<file path="src/rtl/fifo_umbral_pkg.sv">
// rtl/fifo_umbral_pkg.sv - shared constants and error-state encoding for fifo_umbral
// Purpose: default word/address widths, default depth, and the sticky error
//          encoding that the control state machine also decodes.
// Ports:   none (package).
package fifo_umbral_pkg;

  localparam int BW_DEF    = 6;
  localparam int LEN_DEF   = 3;
  localparam int DEPTH_DEF = 2 ** LEN_DEF;

  // Sticky error register encoding; the control FSM relies on OK = 0.
  typedef enum logic {
    ERR_OK    = 1'b0,
    ERR_ERROR = 1'b1
  } err_state_e;

endpackage

</file>
<file path="src/rtl/fifo_umbral_memoria_fifo.sv">
// rtl/fifo_umbral_memoria_fifo.sv - register array with one write port and one registered read port
// Purpose: storage for fifo_umbral. The array itself is never reset; only the
//          read data register is cleared so data_out starts at zero.
// Ports:   clk, reset (sync, active-high), wr_en/wr_addr/wr_data (write port),
//          rd_en/rd_addr (read request), rd_data (registered read data).
module memoria_fifo
  import fifo_umbral_pkg::*;
#(
  parameter int BW  = BW_DEF,
  parameter int LEN = LEN_DEF
) (
  input  logic           clk,
  input  logic           reset,
  input  logic           wr_en,
  input  logic [LEN-1:0] wr_addr,
  input  logic [BW-1:0]  wr_data,
  input  logic           rd_en,
  input  logic [LEN-1:0] rd_addr,
  output logic [BW-1:0]  rd_data
);

  logic [BW-1:0] mem_q [0:(2**LEN)-1];
  logic [BW-1:0] rd_data_d;
  logic [BW-1:0] rd_data_q;

  // Read and write on the same edge at the same address return the old word,
  // which is what a full FIFO needs on a simultaneous push/pop.
  always_ff @(posedge clk) begin
    if (wr_en) begin
      mem_q[wr_addr] <= wr_data;
    end
  end

  always_comb begin
    rd_data_d = rd_data_q;
    if (rd_en) begin
      rd_data_d = mem_q[rd_addr];
    end
  end

  always_ff @(posedge clk) begin
    if (reset) begin
      rd_data_q <= '0;
    end else begin
      rd_data_q <= rd_data_d;
    end
  end

  assign rd_data = rd_data_q;

endmodule

</file>
<file path="src/rtl/fifo_umbral.sv">
// rtl/fifo_umbral.sv - synchronous FIFO with programmable almost-full/almost-empty thresholds
// Purpose: pointer, occupancy, flag and sticky error logic around memoria_fifo.
// Ports:   clk, reset (sync, active-high), data_in/push (write side),
//          pop/data_out/valid_out (read side, 1-cycle latency),
//          umbral_alto/umbral_bajo (thresholds in words), FifoFull, FifoEmpty,
//          almost_full, almost_empty, FifoError (sticky), count (occupancy).
module fifo_umbral
  import fifo_umbral_pkg::*;
#(
  parameter int BW  = BW_DEF,
  parameter int LEN = LEN_DEF
) (
  input  logic          clk,
  input  logic          reset,
  input  logic [BW-1:0] data_in,
  input  logic          push,
  input  logic          pop,
  input  logic [LEN:0]  umbral_alto,
  input  logic [LEN:0]  umbral_bajo,
  output logic [BW-1:0] data_out,
  output logic          valid_out,
  output logic          FifoFull,
  output logic          FifoEmpty,
  output logic          almost_full,
  output logic          almost_empty,
  output logic          FifoError,
  output logic [LEN:0]  count
);

  localparam logic [LEN:0]   DEPTH_C   = {1'b1, {LEN{1'b0}}};
  localparam logic [LEN:0]   CNT_ONE   = {{LEN{1'b0}}, 1'b1};
  localparam logic [LEN-1:0] PTR_ONE   = {{(LEN-1){1'b0}}, 1'b1};

  logic [LEN-1:0] wr_ptr_d, wr_ptr_q;
  logic [LEN-1:0] rd_ptr_d, rd_ptr_q;
  logic [LEN:0]   count_d, count_q;
  logic           valid_d, valid_q;
  err_state_e     err_d, err_q;

  logic full, empty;
  logic push_ok, pop_ok;

  // count alone decides full/empty; equal pointers are ambiguous.
  assign full  = (count_q == DEPTH_C);
  assign empty = (count_q == '0);

  // A push into a full FIFO is still fine if a word leaves on the same edge.
  assign pop_ok  = pop && !empty;
  assign push_ok = push && (!full || pop_ok);

  always_comb begin
    wr_ptr_d = wr_ptr_q;
    rd_ptr_d = rd_ptr_q;
    count_d  = count_q;
    valid_d  = pop_ok;
    err_d    = err_q;

    if (push_ok) begin
      wr_ptr_d = wr_ptr_q + PTR_ONE;
    end
    if (pop_ok) begin
      rd_ptr_d = rd_ptr_q + PTR_ONE;
    end

    if (push_ok && !pop_ok) begin
      count_d = count_q + CNT_ONE;
    end else if (pop_ok && !push_ok) begin
      count_d = count_q - CNT_ONE;
    end

    // Any rejected request is an overflow or underflow; latch until reset.
    if ((push && !push_ok) || (pop && !pop_ok)) begin
      err_d = ERR_ERROR;
    end
  end

  always_ff @(posedge clk) begin
    if (reset) begin
      wr_ptr_q <= '0;
      rd_ptr_q <= '0;
      count_q  <= '0;
      valid_q  <= 1'b0;
      err_q    <= ERR_OK;
    end else begin
      wr_ptr_q <= wr_ptr_d;
      rd_ptr_q <= rd_ptr_d;
      count_q  <= count_d;
      valid_q  <= valid_d;
      err_q    <= err_d;
    end
  end

  memoria_fifo #(
    .BW  (BW),
    .LEN (LEN)
  ) u_mem (
    .clk     (clk),
    .reset   (reset),
    .wr_en   (push_ok),
    .wr_addr (wr_ptr_q),
    .wr_data (data_in),
    .rd_en   (pop_ok),
    .rd_addr (rd_ptr_q),
    .rd_data (data_out)
  );

  assign valid_out    = valid_q;
  assign FifoFull     = full;
  assign FifoEmpty    = empty;
  assign almost_full  = (count_q >= umbral_alto);
  assign almost_empty = (count_q <= umbral_bajo);
  assign FifoError    = (err_q == ERR_ERROR);
  assign count        = count_q;

endmodule
</file>
<file path="config.mk">
export PLATFORM = asap7
export DESIGN_NAME = fifo_umbral
export DESIGN_NICKNAME = d
export VERILOG_FILES = /design/src/rtl/fifo_umbral_pkg.sv /design/src/rtl/fifo_umbral_memoria_fifo.sv /design/src/rtl/fifo_umbral.sv
export SDC_FILE = /design/constraint.sdc
export NUM_CORES = 1
export LEC_CHECK = 0
export BUFFER_PORTS_ARGS = -buffer_cell BUFx2_ASAP7_75t_R
export CELL_PAD_IN_SITES_DETAIL_PLACEMENT = 0
export CELL_PAD_IN_SITES_GLOBAL_PLACEMENT = 1
export CORE_ASPECT_RATIO = 0.7
export CORE_MARGIN = 2
export CORE_UTILIZATION = 47
export CORNER = BC
export DETAILED_ROUTE_END_ITERATION = 7
export GPL_TIMING_DRIVEN = 0
export PLACE_DENSITY = 0.82
export RECOVER_POWER = 25
export SYNTH_ARGS = -nofsm -noshare
export SYNTH_HDL_FRONTEND = slang
export SYNTH_SLANG_ARGS = --single-unit
</file>
<file path="constraint.sdc">
# times in ps, capacitances in fF
create_clock -name clk -period 280 [get_ports clk]
set_input_delay 28 -clock clk [delete_from_list [all_inputs] [get_ports clk]]
set_output_delay 28 -clock clk [all_outputs]
set_load 5 [all_outputs]
</file>
==> metrics.txt, run 1 <==
I/O Buffers=33; via count=3483; Critical Path RT=252 ps; Synth cell types=31; Iteration-0 DRC Markers=74; Seq/Total Area, Yosys=40.79%; final setup fails=0; share of post-route cells with drive strength above 1=28.77%; Die W=15.98 um; wire length of the first global-routing pass=1629 um; grt ovf=0; post-CTS setup buffers=0; Comb power frac=40.3%; fin crit period=234.8 ps; Ys Warns=1; post-synthesis register bit count=66; Mapped Area=47.18 um2; Pleak=0.03379 uW; CTS resizes=0; DRT Pass-1 Iters=4; post-synth top area cell=DFFHQNx1; worst vdd ir=4436 uV; vias per cell=6.994; Post-Synthesis Cells=389; Hold Path Class=in -> reg; synth top area cells=DFFHQNx1 (41%), AO21x1 (9.8%), AND3x1 (8.3%); Slew Limit Fails=0; die height=12.38 um; CTS root buf=BUFx4; pin count of the biggest net entering global routing=12; io pins=34; post-route ant nets=0; Core ar.=96.23 um2; die area=197.8 um2; number of H-tree levels=3; Hold-fix buffers, CTS=0; Num Clock Sinks=66; Critical Path Sink Type=primary output; worst setup path class=reg -> out; nets@finish=452; Fin Setup TNS=0 ps; # fillers=548; Critical Path Source Type=register; average routed wire per standard cell=2.098 um; post-DP HPWL=763.2 um; post-synth top area share=40.79%; syn nets=408; max cap viols=0; Primary FF master, synth=DFFHQNx1; timing-limited maximum frequency=4259 MHz; pwr dens=25280 mW/mm2; register area=19.25 um2; placed cell areas=51.34 um2; syn avg cell area=0.1213 um2; CTS tree=built; clock-pin slew on the worst setup and hold paths=17 ps; internal power=868.8 uW; Ant. Diodes=0; insertion delay to the later sink of the worst-skew pair=47 ps; number of remaining DRC errors=0; relative slew slack=84.05%; WL final=1045 um; crit path max fanout=8; Placer Congestion=0.5829; sequential fraction of design power=37.9%; share of synthesized registers carrying an async set or reset=0%; final hold violations=0; area of the multi-input gates=23.02 um2; final worst-path cycle share=83.85%; Cell Rows=30; RSZ-0062 raised after global routing=false; Clock Path Buffers=2; Worst EP arrival=207 ps; Clk pwr share=21.8%; Design Area, Final=53.00 um2; Commonest cells post-synth=DFFHQNx1 (66), INVx1 (64), AO21x1 (53), AND3x1 (45), NAND2x1 (32); switching pwr=471.2 uW; count leader, synth=DFFHQNx1; CTS buffer count=9; Initial Utilization=49.03%; area grow syn2layout=12.33%; Worst Tran Pin Value=51.05 ps; switching share of power=35.17%; Final Skew=2.989 ps; status=completed; GRT Overall Usage=6.493%; vias in the first global route=3223
worst max-delay path: stages, from the launching register on:
cell,delay (ps)
DFFHQNx1,35
BUFx2,24
OR2x2,20
MAJx2,20
MAJx2,20
MAJx2,19
BUFx2,19
registers in the layout, indices dropped and copies added, names as in the netlist:
| name | cells |
|---|---|
| u_mem.rd_data | 6 |
| u_mem.mem_q | 48 |
| FifoError | 1 |
| count | 4 |
| wr_ptr_q | 3 |
| valid_out | 1 |
| rd_ptr_q | 3 |
stage by stage:
stage / hold slack, ps / worst slack, ps / util (%) / total power [uW] / std cells
2_1_floorplan: 31.58 / 67.92 / - / 980.2 / 389
3_5_place_dp: 44.49 / 53.08 / 53.35 / 1076 / 482
6_report: 3.932 / 45.22 / 55.08 / 1340 / 498
4_1_cts: 2.497 / 48.37 / 55.33 / 1357 / 498
3_3_place_gp: 44.51 / 56.58 / 53.35 / 1074 / 482
5_1_grt: 2.316 / 38.88 / 55.08 / 1381 / 498
metal layers:
layer	up-vias	GRT usage, %	routed length [um]
M1	1393	-	-
M2	1875	15.42	450
M3	178	12.03	455
M4	37	2.372	96
M5	0	1.759	43
M6	0	0	0
M7	-	0	0
power groups by stage:
stage | registers [uW] | clock network, uW | logic (uW)
floorplan | 516 | 0 | 464
global placement | 521 | 0 | 553
detailed placement | 521 | 0 | 555
CTS | 509 | 293 | 556
global route | 511 | 304 | 565
finish | 508 | 292 | 540
area by class of cell:
type / instances / share of cell area, %
multi-input cells: 236 / 43.44
flip-flops and latches: 66 / 36.31
inverters: 64 / 5.282
repair buffers: 33 / 4.539
plain buffers: 23 / 3.521
well taps: 60 / 3.301
clock buffers: 13 / 3.191
clock inverters: 3 / 0.4127
cell families (layout without fill, tap and decap cells):
logic type	count (synthesis)	count (layout)	synth area share (%)
simple gates	125	125	23.73
xor+xnor	2	2	0.6799
fa+ha+maj	6	6	1.823
flops	66	66	40.79
buf+inv	87	136	10.29
compound gates	103	103	22.68
layout by cell type, fill, tap and decap left out, types with 2 or more instances in the layout:
cell / instances
DFFHQNx1: 66
INVx1: 64
AO21x1: 53
BUFx2: 50
AND3x1: 45
NAND2x1: 32
OA211x2: 29
NOR2x1: 17
OR3x1: 12
BUFx4: 9
AND2x2: 8
AO32x1: 6
MAJx2: 5
OR2x2: 5
BUFx3: 5
OA21x2: 5
AO22x1: 3
OR4x1: 3
AOI211x1: 3
INVx3: 3
BUFx12: 3
OAI21x1: 2
final timing paths:
check	slack, ps	cells after the start	to	from
worst min register to register	45	2	u_mem.mem_q[3][3]	u_mem.mem_q[3][3]
worst max register to register	55	7	count[2]	count[2]
worst min-delay path	4	2	u_mem.mem_q[0][4]	data_in[4]
worst max-delay path	45	6	almost_empty	count[0]
(Power assumes the default switching activity.)
==> inputs of run 2 (changes only) <==
==> constraint.sdc (replaced) <==
# times in ps, capacitances in fF
create_clock -name clk -period 220 [get_ports clk]
set_input_delay 22 -clock clk [delete_from_list [all_inputs] [get_ports clk]]
set_output_delay 22 -clock clk [all_outputs]
set_load 5 [all_outputs]
==> run 2 against run 1 <==
Effect of this change:
- clock power up 27%
- largest power group unchanged
- via count increased by 0.34%
- cell count grew 1.4%
- worst setup slack lost 44 ps
- worst hold slack worse by 2.8 ps
- highest routed layer unchanged
- utilization up 1.1 points
- non-clock buffer count grew 7
==> metrics.txt, run 2 (synthesis results as in run 1) <==
Cell Rows=30 (unchanged); Iteration-0 DRC Markers=60 (-19%); area grow syn2layout=14.59%; worst vdd ir=5704 uV (+29%); pre-CTS setup slack=-6.917 ps (-60.00 ps); final worst-path cycle share=99.26%; Worst Hold Path EP=u_mem.mem_q[0][1]; die area=197.8 um2 (unchanged); post-DP HPWL=763.2 um (unchanged); Clock Path Buffers=2 (unchanged); Util after Layout=56.18% (+1.1 points); CTS root buf=BUFx4; Most flops, register=u_mem.mem_q; max cap viols=0 (unchanged); final setup fails=0 (unchanged); max reg flops=48 (unchanged); vias in the first global route=3269 (+1.4%); Critical Path Sink Type=primary output; hold_sp=data_in[1]; CTS tree=built; WL final=1048 um (+0.29%); share of post-route cells with drive strength above 1=30.79% (+2.0 points); Ant. Diodes=0 (unchanged); Core ar.=96.23 um2 (unchanged); capturing point of the worst reg2reg path=count[2]; I/O Buffers=33 (unchanged); crit path max fanout=7 (-1); Initial Utilization=49.03% (unchanged); Die W=15.98 um (unchanged); Hold Path Class=in -> reg; RSZ-0062 raised after global routing=true; relative slew slack=84.28% (+0.23 points); grt ovf=0 (unchanged); GRT Overall Usage=6.538% (+0.045 points); Pleak=0.03496 uW (+3.5%); nets@finish=459 (+1.5%); Num Clock Sinks=66 (unchanged); vias per cell=6.921 (-1.0%); Final WS setup=1.623 ps (-43.60 ps); timing-limited maximum frequency=4579 MHz; io pins=34 (unchanged); R2R Setup Slk=7 ps (-47 ps); CTS buffer count=9 (unchanged); fin crit period=218.4 ps; hold path depth=2 (unchanged); worst setup path class=reg -> out; clock-pin slew on the worst setup and hold paths=17 ps (about the same); Critical Path RT=198 ps (-54 ps); Worst Tran Pin Value=50.30 ps (-0.7468 ps); pin count of the biggest net entering global routing=12 (unchanged); wire length of the first global-routing pass=1643 um (+0.86%); Critical Path Source Type=register; die height=12.38 um (unchanged); via count=3495 (+0.34%); Worst EP arrival=196 ps (-10 ps); status=completed; pwr dens=32490 mW/mm2 (+28%); R2R cell count=9 (+2); final hold violations=0 (unchanged); post-route ant nets=0 (unchanged); average routed wire per standard cell=2.075 um (-1.1%); number of H-tree levels=3 (unchanged); Layout Cells excl Fill=505 (+1.4%); R2R Path Start=count[0]; number of remaining DRC errors=0 (unchanged); insertion delay to the later sink of the worst-skew pair=47 ps (about the same); most frequent cells in the layout=DFFHQNx1 (65), INVx1 (64), AO21x1 (52), BUFx2 (50), AND3x1 (45); Final Skew=2.732 ps (-0.2574 ps); placed cells=482 (unchanged); Slew Limit Fails=0 (unchanged); commonest non-fill, non-tap cell in the layout=DFFHQNx1; Placer Congestion=0.5829 (unchanged); DRT Pass-1 Iters=4 (unchanged)
[run 2: changes by cell type in the layout (fill, tap and decap cells not counted)]
cell | previous run | this run
BUFx3 | 5 | 8
DFFHQNx1 | 66 | 65
BUFx6f | 1 | 5
AO21x1 | 53 | 52
DFFHQNx2 | 0 | 1
NOR2x1 | 17 | 16
AO21x2 | 0 | 1
NAND3x1 | 1 | 0
NOR2x2 | 0 | 1
NAND3x2 | 0 | 1
[run 2: worst max-delay path by stage]
stage,startpoint,slack (ps),to,cells past startpoint
final,count[0],2,almost_empty,6
after detailed placement,count[2],-7,count[2],7
after global routing,count[0],-5,almost_empty,6
after global placement,count[2],-3,count[2],7
after floorplan,count[1],8,count[2],9
after CTS,count[1],0.4,count[2],9
[run 2: final cells by class]
| class | instances | area, um2 |
|---|---|---|
| repair buffers | 40 | 3.033 |
| plain buffers | 23 | 2.085 |
| clock buffers | 13 | 1.691 |
| inverters | 64 | 2.799 |
| clock inverters | 3 | 0.2187 |
| fillers | 541 | 42.17 |
| well taps | 60 | 1.750 |
| multi-input cells | 236 | 23.23 |
| flip-flops and latches | 66 | 19.26 |
[run 2: per-stage QoR]
stage | hold slack [ps] | total power [uW] | cell area [um2] | setup TNS (ps)
2_1_floorplan | 25.58 | 1248 | 47.18 | 0
5_1_grt | 0.3732 | 1809 | 54.06 | -8.480
3_3_place_gp | 44.51 | 1367 | 51.34 | -3.422
3_5_place_dp | 44.49 | 1370 | 51.34 | -6.917
4_1_cts | 0.1617 | 1749 | 53.95 | 0
6_report | 1.126 | 1757 | 54.06 | 0
[run 2: metal layers]
layer / up-vias / GRT usage, % / routed length [um]
M1: 1406 / - / -
M2: 1856 / 15.49 / 455
M3: 190 / 12.12 / 454
M4: 43 / 2.392 / 93
M5: 0 / 1.801 / 43
M6: 0 / 0 / 0
M7: - / 0 / 0
[run 2: power breakdown]
group / total (uW) / switching, uW / internal (uW)
sequential: 650 / 54.1 / 595
clock: 372 / 171 / 201
combinational: 735 / 388 / 347
[run 2: critical path, cell delays in order (launching register included)]
cell and delay, ps:
DFFHQNx1 39, BUFx6f 17, OR2x2 17, MAJx2 19
MAJx2 20, MAJx2 20, BUFx6f 14
[run 2: repair_timing]
item	4_1_cts	5_1_grt
endpoints found under the hold margin	5	0
pin swaps	0	1
setup buffers	1	1
gates resized for setup	6	2
hold buffers	5	0
gates cloned	0	0
endpoints found under the setup margin	2	3
==> inputs of run 3 (changes only) <==
--- a/config.mk
+++ b/config.mk
@@ -14,6 +14,7 @@
 export CORNER = BC
 export DETAILED_ROUTE_END_ITERATION = 7
 export GPL_TIMING_DRIVEN = 0
+export MAX_ROUTING_LAYER = M5
 export PLACE_DENSITY = 0.82
 export RECOVER_POWER = 25
 export SYNTH_ARGS = -nofsm -noshare
==> run 3 against run 2 <==
Effect of this change:
- clock-buffer cell count unchanged
- power decreased by 0.12%
- clock skew about the same
- final area unchanged
- critical path depth did not move
- non-clock buffer count unchanged
- first-iteration DRC count is 6.7% higher
- combinational power about the same
- clock power hardly changed
==> metrics.txt, run 3 (synthesis results as in run 1) <==
CTS root buf=BUFx4; Initial Utilization=49.03% (unchanged); fin crit period=218.3 ps (-0.04140 ps); hold path depth=2 (unchanged); final hold violations=0 (unchanged); Iteration-0 DRC Markers=64 (+6.7%); worst vdd ir=5676 uV (-0.49%); Worst Tran Pin Value=50.28 ps (-0.02222 ps); most frequent cells in the layout=DFFHQNx1 (65), INVx1 (64), AO21x1 (52), BUFx2 (50), AND3x1 (45); via count=3444 (-1.5%); Final Skew=2.717 ps (-0.01468 ps); relative slew slack=84.29% (about the same); Bufs and invs on worst path=2 (unchanged); GRT Overall Usage=8.504% (+2.0 points); Util after Layout=56.18% (unchanged); crit path max fanout=7 (unchanged); Top delay family on crit path=adder cells; Clock Path Buffers=2 (unchanged); Placer Congestion=0.6607 (+13%); Ant. Diodes=0 (unchanged); RSZ-0062 raised after global routing=true; status=completed; max cap viols=0 (unchanged); nets@finish=459 (unchanged); max reg flops=48 (unchanged); number of remaining DRC errors=0 (unchanged); crit-path cells=BUFx6f -> OR2x2 -> MAJx2 -> MAJx2 -> MAJx2 -> BUFx6f; share of post-route cells with drive strength above 1=30.79% (unchanged); I/O Buffers=33 (unchanged); Pleak=0.03496 uW (unchanged); Slew Limit Fails=0 (unchanged); die height=12.38 um (unchanged); CP Depth=6 (unchanged); Critical Path Max Stage Delay=39 ps (about the same); grt ovf=0 (unchanged); Critical Path Source Type=register; Most flops, register=u_mem.mem_q; die area=197.8 um2 (unchanged); CTS buffer count=9 (unchanged); area grow syn2layout=14.59% (unchanged); Design Area, Final=54.06 um2 (unchanged); WL final=1046 um (-0.19%); Worst EP arrival=196 ps (about the same); final worst-path cycle share=99.24% (about the same); CTS tree=built; slowest CP cell=DFFHQNx1; number of H-tree levels=3 (unchanged); pin count of the biggest net entering global routing=12 (unchanged); final setup fails=0 (unchanged); Hold Path Class=in -> reg; Num Clock Sinks=66 (unchanged); Core ar.=96.23 um2 (unchanged); Critical Path Sink Type=primary output; DRT Pass-1 Iters=3 (-1); insertion delay to the later sink of the worst-skew pair=47 ps (about the same); R2R cell count=9 (unchanged); worst setup path class=reg -> out; Critical Path RT=198 ps (about the same); clock-pin slew on the worst setup and hold paths=17 ps (about the same); Die W=15.98 um (unchanged); post-DP HPWL=763.2 um (unchanged); placed cell areas=51.34 um2 (unchanged); vias in the first global route=3274 (+0.15%); post-route ant nets=0 (unchanged); commonest non-fill, non-tap cell in the layout=DFFHQNx1; wire length of the first global-routing pass=1637 um (-0.37%); timing-limited maximum frequency=4580 MHz (about the same); io pins=34 (unchanged); pwr dens=32450 mW/mm2 (-0.12%); vias per cell=6.820 (-1.5%); Cell Rows=30 (unchanged); CP dominant cell by count=MAJx2; average routed wire per standard cell=2.071 um (-0.19%)
==> run 3: cell counts in the layout (fill, tap and decap cells not counted) <==
No cell type changed its count.
==> run 3: final timing paths <==
kind | end | slack [ps] | startpoint
max reg2reg | count[2] | 7 | count[0]
min | u_mem.mem_q[0][1] | 1 | data_in[1]
max | almost_empty | 2 | count[0]
min reg2reg | u_mem.mem_q[3][3] | 45 | u_mem.mem_q[3][3]
==> run 3: timing repair <==
action / in CTS / in global routing
hold endpoints to repair: 5 / 0
endpoints found under the setup margin: 2 / 3
hold buffers: 5 / 0
gates resized for setup: 6 / 2
pin swaps: 0 / 1
setup buffers: 1 / 1
==> run 3: per-layer routing <==
metal | global-route usage, % | vias to the layer above | wire length [um]
M2 | 15.59 | 1825 | 465
M5 | 1.927 | 0 | 45
M3 | 12.00 | 174 | 454
M6 | - | 0 | 0
M4 | 2.294 | 39 | 81
M7 | - | - | 0
M1 | - | 1406 | -
==> run 3: where the power goes <==
group          switching (uW)  internal, uW
combinational             388           347
sequential               54.0           596
clock                     169           201
total                     611          1140
==> run 3: metrics by stage <==
stage               power (uW)  hold WS, ps  setup TNS [ps]  std cells  worst slack (ps)
global placement          1367        44.52          -3.475        482            -3.475
CTS                       1749       0.1430               0        504            0.3753
floorplan                 1248        25.58               0        389             7.916
detailed placement        1370        44.50          -6.971        482            -6.971
global route              1808       0.3618          -8.461        505            -5.346
finish                    1754        1.141               0        505             1.665
==> run 3: final cells by class <==
cell class,instances,area (um2)
multi-input cells,236,23.23
repair buffers,40,3.033
fillers,541,42.17
well taps,60,1.750
inverters,64,2.799
flip-flops and latches,66,19.26
clock inverters,3,0.2187
clock buffers,13,1.691
plain buffers,23,2.085
